This design was run with modified .lib files in place of the original ASAP7 PDK's. Gate delays, capacitances and power were changed (see the excerpt below), so these are not the results of the original ASAP7. The PDK's .lef, .gds and wire RC files are unchanged.

--- config.mk ---
export PLATFORM = asap7
export DESIGN_NAME = rom_sequencer_flat
export DESIGN_NICKNAME = d
export VERILOG_FILES = /design/src/rtl/rom_seq_pkg.sv /design/src/rtl/rom_sequencer_if.sv /design/src/rtl/rom_sequencer_btn_edge.sv /design/src/rtl/rom_sequencer.sv /design/src/flat_wrapper.sv
export SDC_FILE = /design/constraint.sdc
export NUM_CORES = 1
export LEC_CHECK = 0
export BUFFER_PORTS_ARGS = -buffer_cell BUFx4_ASAP7_75t_R
export CELL_PAD_IN_SITES_DETAIL_PLACEMENT = 1
export CELL_PAD_IN_SITES_GLOBAL_PLACEMENT = 1
export CORE_MARGIN = 1
export CORE_UTILIZATION = 50
export CORNER = WC
export DETAILED_ROUTE_END_ITERATION = 8
export PLACE_DENSITY = 0.85
export SLEW_MARGIN = 5
export SYNTH_ARGS = -nofsm -noshare
export SYNTH_HDL_FRONTEND = slang
export SYNTH_SLANG_ARGS = --single-unit
export WC_NLDM_LIB_FILES = /design/modified/asap7sc7p5t_AO_RVT_SS_nldm_211120.lib /design/modified/asap7sc7p5t_INVBUF_RVT_SS_nldm_220122.lib /design/modified/asap7sc7p5t_OA_RVT_SS_nldm_211120.lib /design/modified/asap7sc7p5t_SIMPLE_RVT_SS_nldm_211120.lib /design/modified/asap7sc7p5t_SEQ_RVT_SS_nldm_220123.lib
--- constraint.sdc ---
# times in ps, capacitances in fF
create_clock -name clk -period 1060 [get_ports clk]
set_clock_uncertainty 10 [all_clocks]
set_input_delay 106 -clock clk [delete_from_list [all_inputs] [get_ports clk]]
set_output_delay 106 -clock clk [all_outputs]
set_load 1 [all_outputs]
--- src/rtl/rom_seq_pkg.sv ---
// Shared definitions for the ROM sequencer.
// Contents:
//   seq_state_e - controller state (IDLE, RUN, DONE)
//   ADR_W/DAT_W - ROM address and data widths
//   next_adr    - address advance with wrap after the last used address
package rom_seq_pkg;

    localparam int ADR_W = 4;
    localparam int DAT_W = 8;

    typedef enum logic [1:0] {
        IDLE = 2'd0,
        RUN  = 2'd1,
        DONE = 2'd2
    } seq_state_e;

    // Advance the ROM address, returning to zero after the last used address.
    function automatic logic [ADR_W-1:0] next_adr(input logic [ADR_W-1:0] adr,
                                                  input logic [ADR_W-1:0] last);
        if (adr == last) begin
            return {ADR_W{1'b0}};
        end else begin
            return adr + ADR_W'(1);
        end
    endfunction

endpackage

--- src/rtl/rom_sequencer_if.sv ---
// Bus between the sequencer, its button filters, its ROM and the display path.
// Signals:
//   btn_step, btn_run - debounced button levels (asynchronous to clk)
//   rom_adr, rom_dat  - ROM address out, combinational ROM data back
//   dat_out/dat_valid - last emitted word and its one-clock update strobe
//   busy, done        - RUN and DONE state flags
//   cur_adr           - address of the next word to emit
// Modports: master = sequencer side, slave = environment side.
interface rom_sequencer_if;
    import rom_seq_pkg::*;

    logic             btn_step;
    logic             btn_run;
    logic [ADR_W-1:0] rom_adr;
    logic [DAT_W-1:0] rom_dat;
    logic [DAT_W-1:0] dat_out;
    logic             dat_valid;
    logic             busy;
    logic             done;
    logic [ADR_W-1:0] cur_adr;

    modport master (
        input  btn_step, btn_run, rom_dat,
        output rom_adr, dat_out, dat_valid, busy, done, cur_adr
    );

    modport slave (
        output btn_step, btn_run, rom_dat,
        input  rom_adr, dat_out, dat_valid, busy, done, cur_adr
    );

endinterface

--- src/rtl/rom_sequencer_btn_edge.sv ---
// Button synchroniser and rising-edge detector.
// Ports:
//   clk, rst_n - clock and asynchronous active-low reset
//   btn        - debounced button level, asynchronous to clk
//   press      - one-clock pulse per rising level, acted on at the third
//                posedge after the level is first sampled
module btn_edge (
    input  logic clk,
    input  logic rst_n,
    input  logic btn,
    output logic press
);

    logic       s1_r;
    logic       s2_r;
    logic       s3_r;
    logic [1:0] prime_r;

    // Two-flop synchroniser, delay flop, and a priming counter that stays
    // below 3 until s3 holds a real sample, so a button already held across
    // reset release is taken as the baseline rather than a press.
    always_ff @(posedge clk or negedge rst_n) begin
        if (!rst_n) begin
            s1_r    <= 1'b0;
            s2_r    <= 1'b0;
            s3_r    <= 1'b0;
            prime_r <= 2'd0;
        end else begin
            s1_r <= btn;
            s2_r <= s1_r;
            s3_r <= s2_r;
            if (prime_r != 2'd3) begin
                prime_r <= prime_r + 2'd1;
            end else begin
                prime_r <= prime_r;
            end
        end
    end

    assign press = s2_r & ~s3_r & (prime_r == 2'd3);

endmodule

--- src/rtl/rom_sequencer.sv ---
// ROM sequencer: steps through a 16 x 8 asynchronous-read ROM, one word per
// step press in IDLE, or one word every TICK_DIV clocks in RUN until the end
// word or the last address is reached.
// Ports:
//   clk, rst_n - clock and asynchronous active-low reset
//   bus        - rom_sequencer_if master: buttons in, ROM address/data,
//                dat_out/dat_valid, busy, done, cur_adr out
module rom_sequencer
    import rom_seq_pkg::*;
#(
    parameter int               TICK_W   = 16,
    parameter int               TICK_DIV = 50000,
    parameter logic [ADR_W-1:0] LAST_ADR = 4'hF,
    parameter logic [DAT_W-1:0] END_CODE = 8'h00,
    parameter bit               USE_END  = 1'b1,
    parameter bit               WRAP     = 1'b0
) (
    input  logic          clk,
    input  logic          rst_n,
    rom_sequencer_if.master bus
);

    localparam logic [TICK_W-1:0] TICK_LAST = TICK_W'(TICK_DIV - 1);

    logic             step_press_s;
    logic             run_press_s;
    seq_state_e       state_r;
    seq_state_e       state_nxt_s;
    logic [ADR_W-1:0] adr_r;
    logic [ADR_W-1:0] adr_nxt_s;
    logic [DAT_W-1:0] dat_r;
    logic [DAT_W-1:0] dat_nxt_s;
    logic             valid_r;
    logic             valid_nxt_s;
    logic [TICK_W-1:0] tick_r;
    logic [TICK_W-1:0] tick_nxt_s;
    logic             busy_r;
    logic             done_r;

    btn_edge u_step (.clk(clk), .rst_n(rst_n), .btn(bus.btn_step), .press(step_press_s));
    btn_edge u_run  (.clk(clk), .rst_n(rst_n), .btn(bus.btn_run),  .press(run_press_s));

    // Next-state, tick and emit decisions; run press takes priority over
    // step press and over a terminal tick.
    always_comb begin
        state_nxt_s = state_r;
        adr_nxt_s   = adr_r;
        dat_nxt_s   = dat_r;
        valid_nxt_s = 1'b0;
        tick_nxt_s  = tick_r;
        case (state_r)
            IDLE: begin
                if (run_press_s) begin
                    state_nxt_s = RUN;
                    tick_nxt_s  = {TICK_W{1'b0}};
                end else if (step_press_s) begin
                    dat_nxt_s   = bus.rom_dat;
                    valid_nxt_s = 1'b1;
                    adr_nxt_s   = next_adr(adr_r, LAST_ADR);
                end else begin
                    state_nxt_s = IDLE;
                end
            end
            RUN: begin
                if (run_press_s) begin
                    state_nxt_s = IDLE;
                    tick_nxt_s  = {TICK_W{1'b0}};
                end else if (tick_r == TICK_LAST) begin
                    dat_nxt_s   = bus.rom_dat;
                    valid_nxt_s = 1'b1;
                    adr_nxt_s   = next_adr(adr_r, LAST_ADR);
                    tick_nxt_s  = {TICK_W{1'b0}};
                    // The end word is still emitted; the stop takes effect after it.
                    if (USE_END && (bus.rom_dat == END_CODE)) begin
                        state_nxt_s = DONE;
                    end else if (!WRAP && (adr_r == LAST_ADR)) begin
                        state_nxt_s = DONE;
                    end else begin
                        state_nxt_s = RUN;
                    end
                end else begin
                    tick_nxt_s = tick_r + TICK_W'(1);
                end
            end
            DONE: begin
                if (run_press_s || step_press_s) begin
                    state_nxt_s = IDLE;
                    adr_nxt_s   = {ADR_W{1'b0}};
                    tick_nxt_s  = {TICK_W{1'b0}};
                end else begin
                    state_nxt_s = DONE;
                end
            end
            default: begin
                state_nxt_s = IDLE;
                adr_nxt_s   = {ADR_W{1'b0}};
                tick_nxt_s  = {TICK_W{1'b0}};
            end
        endcase
    end

    // State, address, data and flag registers; flags decoded from next state
    // so they change on the same edge as the state.
    always_ff @(posedge clk or negedge rst_n) begin
        if (!rst_n) begin
            state_r <= IDLE;
            adr_r   <= {ADR_W{1'b0}};
            dat_r   <= {DAT_W{1'b0}};
            valid_r <= 1'b0;
            tick_r  <= {TICK_W{1'b0}};
            busy_r  <= 1'b0;
            done_r  <= 1'b0;
        end else begin
            state_r <= state_nxt_s;
            adr_r   <= adr_nxt_s;
            dat_r   <= dat_nxt_s;
            valid_r <= valid_nxt_s;
            tick_r  <= tick_nxt_s;
            busy_r  <= (state_nxt_s == RUN);
            done_r  <= (state_nxt_s == DONE);
        end
    end

    assign bus.rom_adr   = adr_r;
    assign bus.cur_adr   = adr_r;
    assign bus.dat_out   = dat_r;
    assign bus.dat_valid = valid_r;
    assign bus.busy      = busy_r;
    assign bus.done      = done_r;

endmodule
--- src/flat_wrapper.sv ---
// flat-port wrapper written by rule: the top's interface ports become plain ports
module rom_sequencer_flat import rom_seq_pkg::*;
#(
    parameter int               TICK_W   = 16,
    parameter int               TICK_DIV = 50000,
    parameter logic [ADR_W-1:0] LAST_ADR = 4'hF,
    parameter logic [DAT_W-1:0] END_CODE = 8'h00,
    parameter bit               USE_END  = 1'b1,
    parameter bit               WRAP     = 1'b0
)
  (clk, rst_n, bus_btn_step, bus_btn_run, bus_rom_dat, bus_rom_adr, bus_dat_out, bus_dat_valid, bus_busy, bus_done, bus_cur_adr);
  rom_sequencer_if bus_i ();
  input  logic clk;
  input  logic rst_n;
  input wire logic [$bits(bus_i.btn_step)-1:0] bus_btn_step;
  input wire logic [$bits(bus_i.btn_run)-1:0] bus_btn_run;
  input wire logic [$bits(bus_i.rom_dat)-1:0] bus_rom_dat;
  output wire logic [$bits(bus_i.rom_adr)-1:0] bus_rom_adr;
  output wire logic [$bits(bus_i.dat_out)-1:0] bus_dat_out;
  output wire logic [$bits(bus_i.dat_valid)-1:0] bus_dat_valid;
  output wire logic [$bits(bus_i.busy)-1:0] bus_busy;
  output wire logic [$bits(bus_i.done)-1:0] bus_done;
  output wire logic [$bits(bus_i.cur_adr)-1:0] bus_cur_adr;
  assign bus_i.btn_step = bus_btn_step;
  assign bus_i.btn_run = bus_btn_run;
  assign bus_i.rom_dat = bus_rom_dat;
  assign bus_rom_adr = bus_i.rom_adr;
  assign bus_dat_out = bus_i.dat_out;
  assign bus_dat_valid = bus_i.dat_valid;
  assign bus_busy = bus_i.busy;
  assign bus_done = bus_i.done;
  assign bus_cur_adr = bus_i.cur_adr;
  rom_sequencer #(.TICK_W(TICK_W), .TICK_DIV(TICK_DIV), .LAST_ADR(LAST_ADR), .END_CODE(END_CODE), .USE_END(USE_END), .WRAP(WRAP)) u_core (.clk(clk), .rst_n(rst_n), .bus(bus_i));
endmodule
--- asap7_excerpts/config.mk ---
# From asap7/config.mk (excerpt)
# A value set with ?= is a default, which the design's own settings replace.
export DONT_USE_CELLS          = *x1p*_ASAP7* *xp*_ASAP7*
export DONT_USE_CELLS          += SDF* ICG*
export IO_PLACER_H             ?= M4
export IO_PLACER_V             ?= M5
export MIN_ROUTING_LAYER       ?= M2
export MIN_CLK_ROUTING_LAYER   ?= M4
export MAX_ROUTING_LAYER       ?= M7
--- asap7_excerpts/tech.lef ---
# From asap7/lef/asap7_tech_1x_201209.lef (excerpt)
LAYER M2
  TYPE ROUTING ;
  DIRECTION HORIZONTAL ;
  WIDTH 0.018 ;
  PITCH 0.045 0.036 ;
END M2
LAYER M3
  TYPE ROUTING ;
  DIRECTION VERTICAL ;
  PITCH 0.036 ;
  WIDTH 0.018 ;
END M3
LAYER M4
  TYPE ROUTING ;
  DIRECTION HORIZONTAL ;
  PITCH 0.048 ;
  WIDTH 0.024 ;
END M4
LAYER M5
  TYPE ROUTING ;
  DIRECTION VERTICAL ;
  PITCH 0.048 ;
  WIDTH 0.024 ;
END M5
LAYER M6
  TYPE ROUTING ;
  DIRECTION HORIZONTAL ;
  PITCH 0.064 ;
  WIDTH 0.032 ;
END M6
LAYER M7
  TYPE ROUTING ;
  DIRECTION VERTICAL ;
  PITCH 0.064 ;
  WIDTH 0.032 ;
  TYPE ROUTING ;
  DIRECTION VERTICAL ;
END M7
# From asap7/lef/asap7sc7p5t_28_R_1x_220121a.lef (excerpt)
SITE asap7sc7p5t
  CLASS CORE ;
  SIZE 0.054 BY 0.270 ;
END asap7sc7p5t
--- asap7_excerpts/setRC.tcl ---
# From asap7/setRC.tcl (excerpt)
# Resistance in kohm and capacitance in fF, per um of wire. Final timing uses extracted values instead.
set_layer_rc -layer M2 -resistance 4.62311E-02 -capacitance 1.84542E-01
set_layer_rc -layer M3 -resistance 3.63251E-02 -capacitance 1.53955E-01
set_layer_rc -layer M4 -resistance 2.03083E-02 -capacitance 1.89434E-01
set_layer_rc -layer M5 -resistance 1.93005E-02 -capacitance 1.71593E-01
set_layer_rc -layer M6 -resistance 1.18619E-02 -capacitance 1.76146E-01
set_layer_rc -layer M7 -resistance 1.25311E-02 -capacitance 1.47030E-01
set_wire_rc -signal -resistance 3.23151E-02 -capacitance 1.73323E-01
set_wire_rc -clock -resistance 5.13971E-02 -capacitance 1.44549E-01
--- asap7_excerpts/modified/cells.lib ---
/* modified .lib (not the original values) */
/* An excerpt, not the whole library; the values are the modified ones that the flow read. It holds,
   for a selection of cell families, the type with the most total area after synthesis of run 1. It
   also covers part of the worst setup path after synthesis of run 1. Delay tables are given for
   some arcs of that path, cut to the rows and columns near its slews and loads. Where several
   tables fit an arc's edges, the slowest sets its delay; tables that set no delay on this path are
   left out. The other tables are samples, cut to their first index points. Units and nominal
   conditions, the same in each file, are given once. Other cells, attributes and tables are
   omitted. */
/* /design/modified/asap7sc7p5t_AO_RVT_SS_nldm_211120.lib (modified) */
library (asap7sc7p5t_AO_RVT_SS_nldm_211120) {
  delay_model : table_lookup;
  capacitive_load_unit (1,ff);
  leakage_power_unit : "1pW";
  time_unit : "1ps";
  voltage_unit : "1V";
  input_threshold_pct_fall : 50;
  input_threshold_pct_rise : 50;
  nom_voltage : 0.63;
  output_threshold_pct_fall : 50;
  output_threshold_pct_rise : 50;
  slew_lower_threshold_pct_fall : 10;
  slew_lower_threshold_pct_rise : 10;
  slew_upper_threshold_pct_fall : 90;
  slew_upper_threshold_pct_rise : 90;
  lu_table_template (delay_template_7x7_x1) {
    variable_1 : input_net_transition;
    variable_2 : total_output_net_capacitance;
  }
  power_lut_template (power_template_7x7_x1) {
    variable_1 : input_transition_time;
    variable_2 : total_output_net_capacitance;
  }
  cell (AO21x1_ASAP7_75t_R) {
    area : 0.08748;
    leakage_power () {
      value : 1515.79;
    }
    pin (Y) {
      direction : output;
      function : "(A1 * A2) + (B)";
      timing () {
        related_pin : "B";
        timing_sense : positive_unate;
        timing_type : combinational;
        when : "(!A1 * A2)";
        cell_rise (delay_template_7x7_x1) {
          index_1 ("20, 40");
          index_2 ("0.72, 1.44");
          values ( \
            "38.7556, 46.3865", \
            "47.549, 55.2883" \
          );
        }
      }
      internal_power () {
        related_pin : "B";
        when : "(!A1 * !A2)";
        rise_power (power_template_7x7_x1) {
          index_1 ("5, 10, 20");
          index_2 ("0.72, 1.44");
          values ( \
            "0.106512, 0.110006", \
            "0.103427, 0.107056", \
            "0.097754, 0.100965" \
          );
        }
      }
    }
    pin (A1) {
      direction : input;
      capacitance : 0.627697;
      rise_capacitance : 0.627697;
      fall_capacitance : 0.618613;
    }
    pin (A2) {
      direction : input;
      capacitance : 0.644467;
      rise_capacitance : 0.644177;
      fall_capacitance : 0.644467;
    }
    pin (B) {
      direction : input;
      capacitance : 0.645552;
      rise_capacitance : 0.640916;
      fall_capacitance : 0.645552;
    }
  }
}
/* /design/modified/asap7sc7p5t_INVBUF_RVT_SS_nldm_220122.lib (modified) */
library (asap7sc7p5t_INVBUF_RVT_SS_nldm_211120) {
  lu_table_template (delay_template_7x7_x1) {
    variable_1 : input_net_transition;
    variable_2 : total_output_net_capacitance;
  }
  power_lut_template (power_template_7x7_x1) {
    variable_1 : input_transition_time;
    variable_2 : total_output_net_capacitance;
  }
  cell (BUFx2_ASAP7_75t_R) {
    area : 0.0729;
    leakage_power () {
      value : 1810.46;
    }
    pin (Y) {
      direction : output;
      function : "A";
      timing () {
        related_pin : "A";
        timing_sense : positive_unate;
        timing_type : combinational;
        cell_rise (delay_template_7x7_x1) {
          index_1 ("5, 10, 20");
          index_2 ("1.44, 2.88, 5.76");
          values ( \
            "26.8478, 32.6753, 43.3019", \
            "28.9346, 34.7882, 45.3055", \
            "32.8867, 38.6874, 49.3239" \
          );
        }
      }
    }
    pin (A) {
      direction : input;
      capacitance : 0.521695;
      rise_capacitance : 0.521695;
      fall_capacitance : 0.521566;
    }
  }
  cell (INVx1_ASAP7_75t_R) {
    area : 0.04374;
    leakage_power () {
      value : 473.796;
    }
    pin (Y) {
      direction : output;
      function : "!A";
      timing () {
        related_pin : "A";
        timing_sense : negative_unate;
        timing_type : combinational;
        cell_rise (delay_template_7x7_x1) {
          index_1 ("5, 10, 20");
          index_2 ("0.72, 1.44");
          values ( \
            "11.8239, 17.4017", \
            "13.9295, 19.5459", \
            "18.0999, 23.8343" \
          );
        }
      }
      internal_power () {
        related_pin : "A";
        rise_power (power_template_7x7_x1) {
          index_1 ("5, 10");
          index_2 ("0.72, 1.44, 2.88");
          values ( \
            "0.160117, 0.162589, 0.164346", \
            "0.15554, 0.159063, 0.161134" \
          );
        }
      }
    }
    pin (A) {
      direction : input;
      capacitance : 0.497739;
      rise_capacitance : 0.497739;
      fall_capacitance : 0.497176;
    }
  }
}
/* /design/modified/asap7sc7p5t_OA_RVT_SS_nldm_211120.lib (modified) */
library (asap7sc7p5t_OA_RVT_SS_nldm_211120) {
  lu_table_template (delay_template_7x7_x1) {
    variable_1 : input_net_transition;
    variable_2 : total_output_net_capacitance;
  }
  cell (OA211x2_ASAP7_75t_R) {
    area : 0.11664;
    leakage_power () {
      value : 2401.85;
    }
    pin (Y) {
      direction : output;
      function : "(A1 * B * C) + (A2 * B * C)";
      timing () {
        related_pin : "A1";
        timing_sense : positive_unate;
        timing_type : combinational;
        cell_rise (delay_template_7x7_x1) {
          index_1 ("5, 10");
          index_2 ("1.44, 2.88, 5.76");
          values ( \
            "46.1574, 54.1172, 67.4415", \
            "47.8501, 55.7905, 69.1308" \
          );
        }
      }
    }
    pin (A1) {
      direction : input;
      capacitance : 0.402741;
      rise_capacitance : 0.400548;
      fall_capacitance : 0.402741;
    }
    pin (A2) {
      direction : input;
      capacitance : 0.428449;
      rise_capacitance : 0.428449;
      fall_capacitance : 0.428048;
    }
    pin (B) {
      direction : input;
      capacitance : 0.324798;
      rise_capacitance : 0.324798;
      fall_capacitance : 0.320342;
    }
    pin (C) {
      direction : input;
      capacitance : 0.333889;
      rise_capacitance : 0.333889;
      fall_capacitance : 0.327759;
    }
  }
}
/* /design/modified/asap7sc7p5t_SIMPLE_RVT_SS_nldm_211120.lib (modified) */
library (asap7sc7p5t_SIMPLE_RVT_SS_nldm_211120) {
  lu_table_template (delay_template_7x7_x1) {
    variable_1 : input_net_transition;
    variable_2 : total_output_net_capacitance;
  }
  cell (AND2x2_ASAP7_75t_R) {
    area : 0.08748;
    leakage_power () {
      value : 1400.25;
    }
    pin (Y) {
      direction : output;
      function : "(A * B)";
    }
    pin (A) {
      direction : input;
      capacitance : 0.398271;
      rise_capacitance : 0.398271;
      fall_capacitance : 0.389067;
    }
    pin (B) {
      direction : input;
      capacitance : 0.436445;
      rise_capacitance : 0.436;
      fall_capacitance : 0.436445;
    }
  }
  cell (AND5x1_ASAP7_75t_R) {
    area : 0.11664;
    pin (Y) {
      direction : output;
      function : "(A * B * C * D * E)";
      timing () {
        related_pin : "E";
        timing_sense : positive_unate;
        timing_type : combinational;
        cell_rise (delay_template_7x7_x1) {
          index_1 ("40, 80");
          index_2 ("5.76, 11.52, 23.04");
          values ( \
            "147.17, 203.862, 314.728", \
            "155.363, 212.072, 322.96" \
          );
        }
      }
    }
    pin (A) {
      direction : input;
      capacitance : 0.428111;
      rise_capacitance : 0.426557;
      fall_capacitance : 0.428111;
    }
    pin (B) {
      direction : input;
      capacitance : 0.385447;
      rise_capacitance : 0.385447;
      fall_capacitance : 0.377028;
    }
    pin (C) {
      direction : input;
      capacitance : 0.384268;
      rise_capacitance : 0.384268;
      fall_capacitance : 0.374347;
    }
    pin (D) {
      direction : input;
      capacitance : 0.384012;
      rise_capacitance : 0.384012;
      fall_capacitance : 0.374643;
    }
    pin (E) {
      direction : input;
      capacitance : 0.41785;
      rise_capacitance : 0.41785;
      fall_capacitance : 0.406439;
    }
  }
  cell (NAND2x1_ASAP7_75t_R) {
    area : 0.08748;
    leakage_power () {
      value : 652.736;
    }
    pin (Y) {
      direction : output;
      function : "(!A) + (!B)";
      timing () {
        related_pin : "A";
        timing_sense : negative_unate;
        timing_type : combinational;
        cell_rise (delay_template_7x7_x1) {
          index_1 ("5, 10");
          index_2 ("0.72, 1.44");
          values ( \
            "19.927, 26.2456", \
            "22.1158, 28.4886" \
          );
        }
      }
    }
    pin (A) {
      direction : input;
      capacitance : 1.06363;
      rise_capacitance : 1.06363;
      fall_capacitance : 1.02628;
    }
    pin (B) {
      direction : input;
      capacitance : 1.06311;
      rise_capacitance : 1.063;
      fall_capacitance : 1.06311;
    }
  }
  cell (NOR2x1_ASAP7_75t_R) {
    area : 0.08748;
    leakage_power () {
      value : 960.296;
    }
    pin (Y) {
      direction : output;
      function : "(!A * !B)";
    }
    pin (A) {
      direction : input;
      capacitance : 1.16585;
      rise_capacitance : 1.13223;
      fall_capacitance : 1.16585;
    }
    pin (B) {
      direction : input;
      capacitance : 1.18501;
      rise_capacitance : 1.18501;
      fall_capacitance : 1.18287;
    }
  }
  cell (NOR3x1_ASAP7_75t_R) {
    area : 0.16038;
    pin (Y) {
      direction : output;
      function : "(!A * !B * !C)";
      timing () {
        related_pin : "C";
        timing_sense : negative_unate;
        timing_type : combinational;
        cell_rise (delay_template_7x7_x1) {
          index_1 ("40, 80");
          index_2 ("0.72, 1.44");
          values ( \
            "48.1506, 57.8879", \
            "55.7686, 67.1279" \
          );
        }
      }
    }
    pin (A) {
      direction : input;
      capacitance : 1.53345;
      rise_capacitance : 1.53345;
      fall_capacitance : 1.52762;
    }
    pin (B) {
      direction : input;
      capacitance : 1.48645;
      rise_capacitance : 1.44188;
      fall_capacitance : 1.48645;
    }
    pin (C) {
      direction : input;
      capacitance : 1.4305;
      rise_capacitance : 1.37721;
      fall_capacitance : 1.4305;
    }
  }
  cell (OR4x1_ASAP7_75t_R) {
    area : 0.10206;
    leakage_power () {
      value : 671.418;
    }
    pin (Y) {
      direction : output;
      function : "(A) + (B) + (C) + (D)";
      timing () {
        related_pin : "C";
        timing_sense : positive_unate;
        timing_type : combinational;
        cell_fall (delay_template_7x7_x1) {
          index_1 ("40, 80");
          index_2 ("2.88, 5.76");
          values ( \
            "102.927, 124.811", \
            "111.531, 133.579" \
          );
        }
      }
    }
    pin (A) {
      direction : input;
      capacitance : 0.548448;
      rise_capacitance : 0.548448;
      fall_capacitance : 0.545658;
    }
    pin (B) {
      direction : input;
      capacitance : 0.504781;
      rise_capacitance : 0.498446;
      fall_capacitance : 0.504781;
    }
    pin (C) {
      direction : input;
      capacitance : 0.500794;
      rise_capacitance : 0.492968;
      fall_capacitance : 0.500794;
    }
    pin (D) {
      direction : input;
      capacitance : 0.519697;
      rise_capacitance : 0.510138;
      fall_capacitance : 0.519697;
    }
  }
  cell (TIEHIx1_ASAP7_75t_R) {
    area : 0.04374;
    leakage_power () {
      value : 1.15109;
    }
    pin (H) {
      direction : output;
      function : "1";
    }
  }
  cell (XOR2x2_ASAP7_75t_R) {
    area : 0.16038;
    leakage_power () {
      value : 2830.72;
    }
    pin (Y) {
      direction : output;
      function : "(A * !B) + (!A * B)";
      timing () {
        related_pin : "A";
        timing_sense : positive_unate;
        timing_type : combinational;
        when : "!B";
        cell_rise (delay_template_7x7_x1) {
          index_1 ("5, 10, 20");
          index_2 ("1.44, 2.88, 5.76");
          values ( \
            "57.342, 67.9407, 86.2024", \
            "59.8704, 70.4465, 88.6952", \
            "64.226, 74.8018, 93.0211" \
          );
        }
      }
    }
    pin (A) {
      direction : input;
      capacitance : 0.999761;
      rise_capacitance : 0.924538;
      fall_capacitance : 0.999761;
    }
    pin (B) {
      direction : input;
      capacitance : 1.06336;
      rise_capacitance : 1.06336;
      fall_capacitance : 1.05392;
    }
  }
}
/* /design/modified/asap7sc7p5t_SEQ_RVT_SS_nldm_220123.lib (modified) */
library (asap7sc7p5t_SEQ_RVT_SS_nldm_220123) {
  lu_table_template (delay_template_7x7) {
    variable_1 : input_net_transition;
    variable_2 : total_output_net_capacitance;
  }
  power_lut_template (passive_power_template_7x1) {
    variable_1 : input_transition_time;
  }
  cell (DFFASRHQNx1_ASAP7_75t_R) {
    area : 0.37908;
    leakage_power () {
      value : 2242.46;
    }
    pin (QN) {
      direction : output;
      function : "IQN";
      timing () {
        related_pin : "CLK";
        timing_sense : non_unate;
        timing_type : rising_edge;
        cell_fall (delay_template_7x7) {
          index_1 ("5, 10");
          index_2 ("2.88, 5.76");
          values ( \
            "115.322, 138.133", \
            "117.383, 140.177" \
          );
        }
      }
    }
    pin (CLK) {
      direction : input;
      capacitance : 0.407943;
      rise_capacitance : 0.407943;
      fall_capacitance : 0.407392;
      internal_power () {
        when : "(!D * !RESETN * !SETN * !QN)";
        rise_power (passive_power_template_7x1) {
          index_1 ("5, 10, 20");
          values ( \
            "0.329015, 0.326579, 0.322719" \
          );
        }
      }
    }
    pin (D) {
      direction : input;
      capacitance : 0.496142;
      rise_capacitance : 0.496142;
      fall_capacitance : 0.490391;
    }
    pin (RESETN) {
      direction : input;
      capacitance : 0.661783;
      rise_capacitance : 0.661783;
      fall_capacitance : 0.659002;
    }
    pin (SETN) {
      direction : input;
      capacitance : 0.964825;
      rise_capacitance : 0.964825;
      fall_capacitance : 0.964346;
    }
    ff (IQN,IQNN) {
      clear : "!SETN";
      clocked_on : "CLK";
      next_state : "!D";
      preset : "!RESETN";
    }
  }
}
# results with the modified .lib
== Use of the excerpt's cells after synthesis of run 1 ==
Instances and area
  DFFASRHQNx1: count 41, area 15.542 sq um
  INVx1: count 40, area 1.750 sq um
  AO21x1: count 16, area 1.400 sq um
  OR4x1: count 13, area 1.327 sq um
  OA211x2: count 11, area 1.283 sq um
  BUFx2: count 12, area 0.875 sq um
  AND2x2: count 9, area 0.787 sq um
  NAND2x1: count 7, area 0.612 sq um
  NOR2x1: count 6, area 0.525 sq um
  XOR2x2: count 2, area 0.321 sq um
  NOR3x1: count 1, area 0.160 sq um
  AND5x1: count 1, area 0.117 sq um
  TIEHIx1: count 1, area 0.044 sq um
  other types (16): count 61, area 7.130 sq um
  all cells: count 221, area 31.872 sq um

== Slew, load and delay along the worst setup path after synthesis of run 1 ==
Ideal clock, no wire load.
Launch
  path type: register to register
  launch clock arrival: 0.0 ps
Arc by arc
  DFFASRHQNx1: pins CLK to QN, transitions rise to fall, input slew 0.0 ps, load 3.53 fF, cell delay 118.4 ps, output arrival 118.4 ps
  OR5x1: pins E to Y, transitions fall to fall, input slew 73.4 ps, load 3.42 fF, cell delay 134.5 ps, output arrival 252.9 ps
  OR4x1: pins C to Y, transitions fall to fall, input slew 71.2 ps, load 4.25 fF, cell delay 120.1 ps, output arrival 373.1 ps
  NOR3x1: pins C to Y, transitions fall to rise, input slew 76.0 ps, load 0.90 fF, cell delay 57.8 ps, output arrival 430.9 ps
  AND5x1: pins E to Y, transitions rise to rise, input slew 77.7 ps, load 0.64 fF, cell delay 104.5 ps, output arrival 535.3 ps
  AO21x1: pins B to Y, transitions rise to rise, input slew 37.5 ps, load 0.50 fF, cell delay 44.1 ps, output arrival 579.4 ps
End of the path
  arrival: 579.4 ps
  required time: 1009.0 ps
  setup slack: 429.6 ps

# results with the modified .lib
==> results of run 1 <==
==> path summary, 6_finish.rpt <==
path                       cells after the start                           endpoint  slack (ps)                     startpoint
hold reg to reg                                1        u_core.u_run.s2_r$_DFF_PN0_          67    u_core.u_run.s1_r$_DFF_PN0_
hold / removal                                 1       u_core.tick_r[6]$_DFFE_PN0P_          20                          rst_n
setup reg to reg                               5  u_core.bus.cur_adr[3]$_DFFE_PN0P_         352  u_core.tick_r[12]$_DFFE_PN0P_
min in group clk                               2        u_core.u_run.s1_r$_DFF_PN0_          35                    bus_btn_run
setup / recovery                               5  u_core.bus.cur_adr[3]$_DFFE_PN0P_         352  u_core.tick_r[12]$_DFFE_PN0P_
max in group asynchronous                      1        u_core.state_r[0]$_DFF_PN0_         968                          rst_n
==> cell type report <==
| type | count | area, µm² | share of cell area |
|---|---|---|---|
| clock inverters | 2 | 0.160 | 0.00418 |
| well taps | 58 | 1.69 | 0.0441 |
| multi-input cells | 127 | 13.7 | 0.356 |
| repair buffers | 32 | 3.21 | 0.0837 |
| clock buffers | 6 | 0.539 | 0.0141 |
| inverters | 40 | 1.75 | 0.0456 |
| flip-flops and latches | 41 | 15.5 | 0.405 |
| tie cells | 41 | 1.79 | 0.0468 |
==> registers in the layout (all words and copies together) (netlist names), 2 cells and up <==
name / count
u_core.bus.dat_out: 8
u_core.tick_r: 16
u_core.u_run.prime_r: 2
u_core.bus.cur_adr: 4
u_core.u_step.prime_r: 2
==> power groups by stage <==
stage,Sequential (µW),Combinational [µW],Clock (µW)
floorplan,56.4,26.8,0
global placement,57.0,43.2,0
detailed placement,57.2,43.8,0
CTS,55.8,44.0,24.1
global route,56.3,45.7,25.3
finish,55.8,44.0,23.8
==> Yosys cell counts, drive strengths merged, types with 5 or more instances <==
master     number
DFFASRHQN      41
INV            40
OR4            17
AO21           16
BUF            12
OA211          11
AND2            9
OR3             8
AO32            7
NAND2           7
NOR2            6
OA21            6
OAI21           6
AOI21           5
OR5             5
==> cell usage in the layout (no fill, tap or decap), drive strengths merged <==
| cell | netlist | final |
|---|---|---|
| OR3 | 8 | 8 |
| AOI211 | 2 | 2 |
| NAND2 | 7 | 7 |
| AND3 | 3 | 3 |
| AO32 | 7 | 7 |
| AND5 | 1 | 1 |
| AO22 | 3 | 3 |
| XOR2 | 2 | 2 |
| OAI21 | 6 | 6 |
| NOR2 | 6 | 6 |
| DFFASRHQN | 41 | 41 |
| OR2 | 4 | 4 |
| OA211 | 11 | 11 |
| OA21 | 6 | 6 |
| OR4 | 17 | 17 |
| TIEHI | 1 | 41 |
| AOI21 | 5 | 5 |
| BUF | 12 | 38 |
| AO21 | 16 | 16 |
| XNOR2 | 1 | 1 |
| INV | 40 | 42 |
| AND4 | 4 | 4 |
| AND2 | 9 | 9 |
| OR5 | 5 | 5 |
| OA31 | 2 | 2 |
| NOR3 | 2 | 2 |
==> critical path, stage by stage, from the launching register on <==
cell and delay [ps]:
DFFASRHQNx1 146, INVx1 49, OR4x1 83, OR4x2 147, OAI21x1 132, AO22x1 105
==> metrics by stage <==
step           cells  setup WS [ps]   util
2_1_floorplan    261            430      -
3_3_place_gp     337            382  0.603
3_5_place_dp     337            370  0.603
4_1_cts          345            356  0.615
5_1_grt          347            331  0.617
6_report         347            352  0.617
==> routing by layer <==
layer  routed length (µm)  vias up
M1                      -      864
M2                    229     1310
M3                    348      146
M4                     60       21
M5                     21        0
M6                      0        0
M7                      0        -
==> logic make-up after synthesis <==
family                 after synthesis  share of synthesized area
AND/OR/NAND/NOR                     66                      0.207
AO/OA/AOI/OAI                       58                      0.206
buffers and inverters               52                     0.0823
flip-flops                          41                      0.488
XOR/XNOR                             3                     0.0151
other                                1                    0.00137
==> timing repair <==
item,CTS,global route
hold endpoints to repair,0,2
setup buffers,0,0
gates resized for setup,0,0
hold buffers,0,2
==> impl_metrics.csv, run 1 <==
group,metric,value,unit
outcome,run_status,"completed",
critical_path,critical_path_class,"reg -> reg",
global_route,m2_usage,0.185,
sta,period_needed,708,ps
sta,final_min_period_over_clock_period,0.668,
die,initial_utilization,0.513,
pwr,power_dissipated_by_switching_net_loads,30.8,µW
pwr,sw_frac_of_total,0.249,
yosys,synthesized_instance_count,221,
clocking,clk_pin_slew,63,ps
critical_path,crit_arrival,755,ps
routing,dr_total_vias,2341,
place,globalplace.congestion,0.518,
yosys,async_reset_ff_frac,1.00,
pwr,power_frac_comb,0.356,
pwr,post-layout-total-power,124,µW
finish,synthToLayoutAreaGrowth,20.3,%
clocking,htree_num_levels,2,
yosys,ys.flop_type,"DFFASRHQNx1",
sta,setup_tns,0,ps
sta,fmaxAchievable,1410,MHz
sta,holdWs,20.5,ps
sta,timing_hold_violations_final,0,
routing,drt_first_pass_iters,3,
die,design.die.area,99.7,µm²
pwr,pwr-share-seq,0.451,
die,io_pins,31,
die,die_width,9.98,µm
pwr,p_leak,0.278,µW
yosys,yosys.cell_types.count,29,
yosys,mean_area_per_synthesized_cell,0.144,µm²
finish,finish.net_count,300,
finish,final_layout_size_suffix_gt1_frac,0.280,
sta,timing_worst_slew_pin_value,204,ps
flow_run,timing.max_cap.violations,0,
yosys,yosysWarnings,1,
place,dp.final_hpwl,496,µm
pwr,power_density,3220,nW/µm²
die,die_h,9.98,µm
global_route,globalRoute.totalOverflow,0,
yosys,ys_seq_area_frac,0.488,
routing,routed_wl,659,µm
sta,timing.final.max_slew_violations,0,
clocking,cts.root.buffer_cell,"BUFx2",
hold_path,hold_path.class,"in -> async",
pwr,p_int,92.5,µW
routing,drt_drc_violations_left,0,
global_route,grt_pass1_wl,1.08,mm
clocking,tritoncts,"done",
place,port-buffer-count,30,
yosys,synth.top_cell.area_share,0.488,
sta,setup_repair_after_global_routing_missed_its_margin,"false",
routing,detailedRoute.firstIterationViolations,37,
finish,fillers,473,
yosys,post_synth_instance_area,31.9,µm²
yosys,synth.ff_latch_count,41,
clocking,clock_sink_count,41,
critical_path,worstSetupStartpointType,"flop",
global_route,grt_busiest_layer,"M2",
global_route,globalRoutem3Util,0.179,
routing,detail-route-antenna-nets,0,
die,floorplan.core_area,62.2,µm²
global_route,grt_max_degree,42,
clocking,insertion_delay,90,ps
sta,report.final.setup_viol,0,
pwr,clock_power_share,0.193,
clocking,cts_max_path_buffers,2,
yosys,yosys.area.top_type,"DFFASRHQNx1",
global_route,globalRouteTotalUtil,0.0844,
clocking,cts-buffers-inserted,5,
global_route,grt_pass1_vias,2287,
global_route,routing_usage_on_m4,0.0205,
sta,maxSlewHeadroom,0.362,
critical_path,required,1107,ps
routing,wl_per_cell,1.90,µm
die,placementRows,29,
critical_path,endpoint_kind,"flop",
pwr,vdd.ir_drop.worst,0.848,mV
place,dpl_cell_area,37.5,µm²
finish,diode_count,0,
finish,stdcell_area,38.3,µm²
critical_path,timing.critical_path.fanout_max,21,
yosys,synthTopCellsByArea,"DFFASRHQNx1, INVx1, AO21x1, OR4x1, OA211x2",
routing,routed_via_density,6.75,
Power figures use the tool's default switching activity.
==> run 2: changes to the inputs <==
--- a/config.mk
+++ b/config.mk
@@ -9,10 +9,10 @@
 export CELL_PAD_IN_SITES_DETAIL_PLACEMENT = 1
 export CELL_PAD_IN_SITES_GLOBAL_PLACEMENT = 1
 export CORE_MARGIN = 1
-export CORE_UTILIZATION = 50
+export CORE_UTILIZATION = 47
 export CORNER = WC
 export DETAILED_ROUTE_END_ITERATION = 8
-export PLACE_DENSITY = 0.85
+export PLACE_DENSITY = 0.8
 export SLEW_MARGIN = 5
 export SYNTH_ARGS = -nofsm -noshare
 export SYNTH_HDL_FRONTEND = slang
==> constraint.sdc (replaced) <==
# times in ps, capacitances in fF
create_clock -name clk -period 710 [get_ports clk]
set_clock_uncertainty 10 [all_clocks]
set_input_delay 71 -clock clk [delete_from_list [all_inputs] [get_ports clk]]
set_output_delay 71 -clock clk [all_outputs]
set_load 1 [all_outputs]
# results with the modified .lib
==> run 2 against run 1 <==
First-iteration DRC count grew 120%. Non-clock buffer count grew 10. Global-route usage decreased by 0.61 points.
==> impl_metrics.csv, run 2 (synthesized netlist as in run 1, its figures left out) <==
group,metric,value,unit
sta,fmaxAchievable,1500,MHz
clocking,cts_max_path_buffers,2,
pwr,p_leak,0.290,µW
global_route,grt_pass1_vias,2211,
sta,setup_repair_after_global_routing_missed_its_margin,"false",
routing,routed_via_density,6.44,
sta,timing_hold_violations_final,0,
die,die_width,10.2,µm
hold_path,hold_path.class,"in -> async",
critical_path,crit_arrival,711,ps
sta,setup_tns,0,ps
clocking,cts.root.buffer_cell,"BUFx2",
sta,holdWs,13.1,ps
flow_run,timing.max_cap.violations,0,
finish,layout_common_cells,"DFFASRHQNx1, TIEHIx1, INVx1",
finish,registers.top_by_ff_count,"u_core.tick_r",
critical_path,timing.critical_path.fanout_max,7,
routing,drt_drc_violations_left,0,
routing,detail-route-antenna-nets,0,
place,dp.final_hpwl,476,µm
clocking,tritoncts,"done",
sta,timing.final.max_slew_violations,0,
place,port-buffer-count,30,
sta,timing_worst_slew_pin_value,159,ps
sta,maxSlewHeadroom,0.505,
routing,detailedRoute.firstIterationViolations,81,
global_route,grt_max_degree,42,
routing,wl_per_cell,1.73,µm
outcome,run_status,"completed",
clocking,clock_sink_count,41,
critical_path,endpoint_kind,"flop",
clocking,insertion_delay,88,ps
finish,largest_reg_flops,16,
clocking,htree_num_levels,2,
die,die_h,10.2,µm
finish,synthToLayoutAreaGrowth,22.4,%
pwr,vdd.ir_drop.worst,1.04,mV
die,initial_utilization,0.479,
pwr,power_dissipated_by_switching_net_loads,43.5,µW
routing,routed_wl,619,µm
pwr,clock_power_share,0.183,
die,design.die.area,105,µm²
finish,seqCellArea,15.5,µm²
clocking,clk_pin_slew,53,ps
sta,period_needed,665,ps
die,placementRows,30,
clocking,ctsResizeCount,0,
critical_path,worstSetupStartpointType,"flop",
sta,report.final.setup_viol,0,
global_route,grt_pass1_wl,1.03,mm
clocking,cts-buffers-inserted,5,
finish,finish.net_count,310,
critical_path,required,756,ps
pwr,p_int,139,µW
finish,diode_count,0,
routing,dr_total_vias,2299,
finish,multi_input_comb_area,13.7,µm²
die,io_pins,31,
pwr,pwr-share-seq,0.457,
critical_path,critical_path_class,"reg -> reg",
clocking,postCtsSetupBuffers,0,
sta,final_min_period_over_clock_period,0.936,
die,floorplan.core_area,66.5,µm²
routing,drt_first_pass_iters,4,
pwr,sw_frac_of_total,0.238,
finish,final_layout_size_suffix_gt1_frac,0.300,
place,globalplace.congestion,0.569,
pwr,power_density,4680,nW/µm²
critical_path,timing.reg2reg.worst_path_depth,5,
finish,fillers,486,
pwr,power_frac_comb,0.360,
global_route,globalRouteTotalUtil,0.0783,
global_route,globalRoute.totalOverflow,0,
[run 2: worst max-delay path: stages (launching register included)]
cell and delay (ps):
DFFASRHQNx1 143, OR5x1 142, OR4x1 127, NOR3x1 62
AND5x1 104, AO21x1 46
[run 2: power by group through the flow]
stage	Sequential, µW	Combinational (µW)	Clock, µW
2_1_floorplan	84.2	40.0	0
3_3_place_gp	85.2	64.8	0
3_5_place_dp	85.4	65.4	0
4_1_cts	83.4	65.9	34.1
5_1_grt	83.9	68.5	35.7
6_report	83.3	65.6	33.4
[run 2: final cells by class]
| cell class | instances | share of cell area |
|---|---|---|
| Tap cell | 60 | 0.0449 |
| Clock buffer | 6 | 0.0146 |
| Multi-Input combinational cell | 127 | 0.350 |
| Tie cell | 41 | 0.0460 |
| Sequential cell | 41 | 0.399 |
| Timing Repair Buffer | 42 | 0.101 |
| Inverter | 40 | 0.0449 |
[run 2: per-stage QoR]
step	std cells	power (µW)	setup slack (ps)	cell area, µm²	util
3_3_place_gp	346	150	61.6	38.1	0.573
3_5_place_dp	346	151	55.8	38.1	0.573
2_1_floorplan	261	124	79.6	33.6	-
5_1_grt	357	188	30.1	39.0	0.587
6_report	357	182	45.1	39.0	0.587
4_1_cts	355	183	46.6	38.9	0.584
[run 2: worst paths after layout]
check                                             start                           endpoint  slack (ps)
max                        u_core.tick_r[0]$_DFFE_PN0P_      u_core.tick_r[15]$_DFFE_PN0P_          45
min                                               rst_n       u_core.tick_r[3]$_DFFE_PN0P_          13
max reg2reg                u_core.tick_r[0]$_DFFE_PN0P_      u_core.tick_r[15]$_DFFE_PN0P_          45
min reg2reg                 u_core.u_run.s1_r$_DFF_PN0_        u_core.u_run.s2_r$_DFF_PN0_          62
max in group asynchronous                         rst_n      u_core.tick_r[15]$_DFFE_PN0P_         621
min in group clk                         bus_rom_dat[2]  u_core.bus.dat_out[2]$_DFFE_PN0P_          18
[run 2: repair_timing]
item,CTS,global route
endpoints found under the setup margin,0,0
endpoints found under the hold margin,43,2
hold buffers,3,2
[run 2: metal layers]
layer | global-route usage | part of all wire | vias to the layer above | wire [µm]
M7 | 0 | 0 | - | 0
M6 | 0 | 0 | 0 | 0
M5 | 0.0254 | 0.029 | 0 | 18
M4 | 0.0232 | 0.069 | 22 | 43
M3 | 0.166 | 0.52 | 96 | 324
M2 | 0.165 | 0.38 | 1299 | 233
M1 | - | - | 882 | -
==> run 3: changes to the inputs <==
--- a/config.mk
+++ b/config.mk
@@ -5,6 +5,7 @@
 export SDC_FILE = /design/constraint.sdc
 export NUM_CORES = 1
 export LEC_CHECK = 0
+export ABC_AREA = 1
 export BUFFER_PORTS_ARGS = -buffer_cell BUFx4_ASAP7_75t_R
 export CELL_PAD_IN_SITES_DETAIL_PLACEMENT = 1
 export CELL_PAD_IN_SITES_GLOBAL_PLACEMENT = 1
# results with the modified .lib
==> run 3 against run 2 <==
Via count is 0.30% lower. Clock-buffer cell count is 1 higher. Register-to-register slack improved by 27 ps. Die area increased by 9.0%. Largest cell class is now multi-input combinational cells. Sequential power increased by 2%. Maximum frequency up 4.2%. Sequential share of layout area is 3.2 points lower.
==> impl_metrics.csv, run 3 <==
group,metric,value,unit
outcome,run_status,"completed",
yosys,yosys.area.top_type,"DFFASRHQNx1",
global_route,grt_pass1_vias,2299,
place,dpl_cell_area,41.2,µm²
finish,final_layout_size_suffix_gt1_frac,0.276,
die,floorplan.core_area,72.3,µm²
place,globalplace.congestion,0.513,
routing,detailedRoute.firstIterationViolations,53,
critical_path,endpoint_kind,"flop",
finish,diode_count,0,
sta,timing_hold_violations_final,0,
global_route,globalRouteTotalUtil,0.0727,
clocking,postCtsSetupBuffers,0,
critical_path,crit_arrival,691,ps
critical_path,worstSetupStartpointType,"flop",
finish,largest_reg_flops,16,
die,io_pins,31,
critical_path,critical_path_class,"reg -> reg",
yosys,synth.most_common_cell,"NAND2x1",
sta,timing.final.max_slew_violations,0,
finish,finish.net_count,348,
yosys,post_synth_instance_area,35.4,µm²
finish,multi_input_comb_area,16.2,µm²
critical_path,timing.critical_path.fanout_max,8,
finish,seqCellArea,15.5,µm²
critical_path,timing.critical_path.cells,"NAND2x2 -> INVx1 -> OAI21x1 -> OAI21x1 -> INVx2 -> NAND2x1 -> OAI21x1 -> NAND2x1 -> INVx2 -> NAND2x1 -> INVx2",
global_route,grt_pass1_wl,1.06,mm
sta,final_min_period_over_clock_period,0.899,
finish,final_common_cell,"NAND2x1",
hold_path,hold_path.class,"in -> reg",
clocking,cts.root.buffer_cell,"BUFx2",
sta,fmaxAchievable,1570,MHz
routing,routed_wl,627,µm
pwr,vdd.ir_drop.worst,1.16,mV
flow_run,timing.max_cap.violations,0,
place,port-buffer-count,30,
finish,stdcell_area,42.5,µm²
yosys,synth.top_cell.area_share,0.439,
clocking,htree_num_levels,2,
yosys,ys.flop_type,"DFFASRHQNx1",
die,die_h,10.7,µm
yosys,synthesized_instance_count,260,
global_route,globalRoute.totalOverflow,0,
sta,setup_repair_after_global_routing_missed_its_margin,"false",
clocking,clk_pin_slew,68,ps
yosys,yosysWarnings,1,
pwr,power_density,4590,nW/µm²
die,placementRows,31,
routing,wl_per_cell,1.57,µm
clocking,cts_max_path_buffers,2,
die,initial_utilization,0.490,
yosys,async_reset_ff_frac,1.00,
sta,maxSlewHeadroom,0.447,
sta,setup_tns,0,ps
finish,fillers,568,
global_route,grt_max_degree,42,
critical_path,required,763,ps
yosys,yosys.cell_types.count,32,
clocking,tritoncts,"done",
critical_path,critical-path-top-delay-family,"flip-flops",
yosys,mean_area_per_synthesized_cell,0.136,µm²
critical_path,cp_slowest_stage_delay,180,ps
routing,drt_drc_violations_left,0,
yosys,ys_seq_area_frac,0.439,
die,design.die.area,114,µm²
place,dp.final_hpwl,489,µm
pwr,p_leak,0.338,µW
routing,routed_via_density,5.74,
routing,dr_total_vias,2292,
critical_path,reg2reg_slack,72,ps
yosys,leading_post_synthesis_cells_by_instance_count,"NAND2x1, DFFASRHQNx1, INVx1",
yosys,synthTopCellsByArea,"DFFASRHQNx1, NAND2x1, OAI21x1, INVx1, OR3x1",
critical_path,crit_buf_inv,4,
critical_path,critical-path-slowest-cell,"DFFASRHQNx1",
finish,registers.top_by_ff_count,"u_core.tick_r",
finish,synthToLayoutAreaGrowth,19.8,%
routing,drt_first_pass_iters,2,
clocking,clock_sink_count,41,
die,die_width,10.7,µm
finish,layout_common_cells,"NAND2x1, DFFASRHQNx1, TIEHIx1",
sta,period_needed,638,ps
routing,detail-route-antenna-nets,0,
clocking,insertion_delay,91,ps
yosys,synth.ff_latch_count,41,
clocking,cts-buffers-inserted,5,
sta,report.final.setup_viol,0,
sta,timing_worst_slew_pin_value,177,ps
-- run 3: area by class of cell --
type,instances,area share
multi-input combinational,157,0.382
clock buffer,7,0.0182
timing repair buffer,39,0.0879
tap,62,0.0426
tie,41,0.0422
inverter,51,0.0591
sequential,41,0.366
clock inverter,1,0.00206
-- run 3: layer usage --
metal / vias up / routed length (µm) / global-route usage
M1: 912 / - / -
M2: 1285 / 237 / 0.155
M3: 73 / 338 / 0.161
M7: - / 0 / 0
M6: 0 / 0 / 0
M5: 0 / 15 / 0.0169
M4: 22 / 36 / 0.0184
-- run 3: worst paths after layout --
kind / start / to / cells after the start
worst min register to register: u_core.u_run.s1_r$_DFF_PN0_ / u_core.u_run.s2_r$_DFF_PN0_ / 1
worst min-delay path: bus_rom_dat[2] / u_core.bus.dat_out[2]$_DFFE_PN0P_ / 3
min in group asynchronous: rst_n / u_core.tick_r[13]$_DFFE_PN0P_ / 2
max in group asynchronous: rst_n / u_core.bus.cur_adr[3]$_DFFE_PN0P_ / 2
worst max register to register: u_core.bus.done$_DFF_PN0_ / u_core.tick_r[15]$_DFFE_PN0P_ / 11
worst max-delay path: u_core.bus.done$_DFF_PN0_ / u_core.tick_r[15]$_DFFE_PN0P_ / 11
-- run 3: report_power, final --
group | internal [µW] | switching, µW | total [µW]
clock | 27.6 | 17.1 | 44.7
combinational | 38.9 | 25.8 | 64.9
sequential | 77.2 | 7.95 | 85.2
-- run 3: cells by family after synthesis --
logic type	Yosys count	synth area share
buf+inv	61	0.103
xor+xnor	3	0.0136
compound gates	43	0.142
other cells	1	0.00123
flops	41	0.439
simple gates	111	0.302
-- run 3: metrics by stage --
step | worst slack, ps | hold slack, ps | utilization | power [µW] | instances
after detailed placement | 78.2 | 67.2 | 0.570 | 152 | 386
after global routing | 35.8 | 5.86 | 0.587 | 201 | 399
after floorplan | 130 | 29.6 | - | 127 | 300
after CTS | 67.9 | 10.8 | 0.587 | 196 | 399
after global placement | 93.7 | 66.5 | 0.570 | 151 | 386
final | 71.7 | 11.7 | 0.587 | 195 | 399
-- run 3: worst min-delay path, cell delays in order --
cell     delay [ps]
BUFx4            39
NAND2x1          26
OAI21x1          16
-- run 3: repair_timing --
item / 4_1_cts / 5_1_grt
hold endpoints to repair: 43 / 0
hold buffers: 5 / 0
resized for setup: 0 / 0
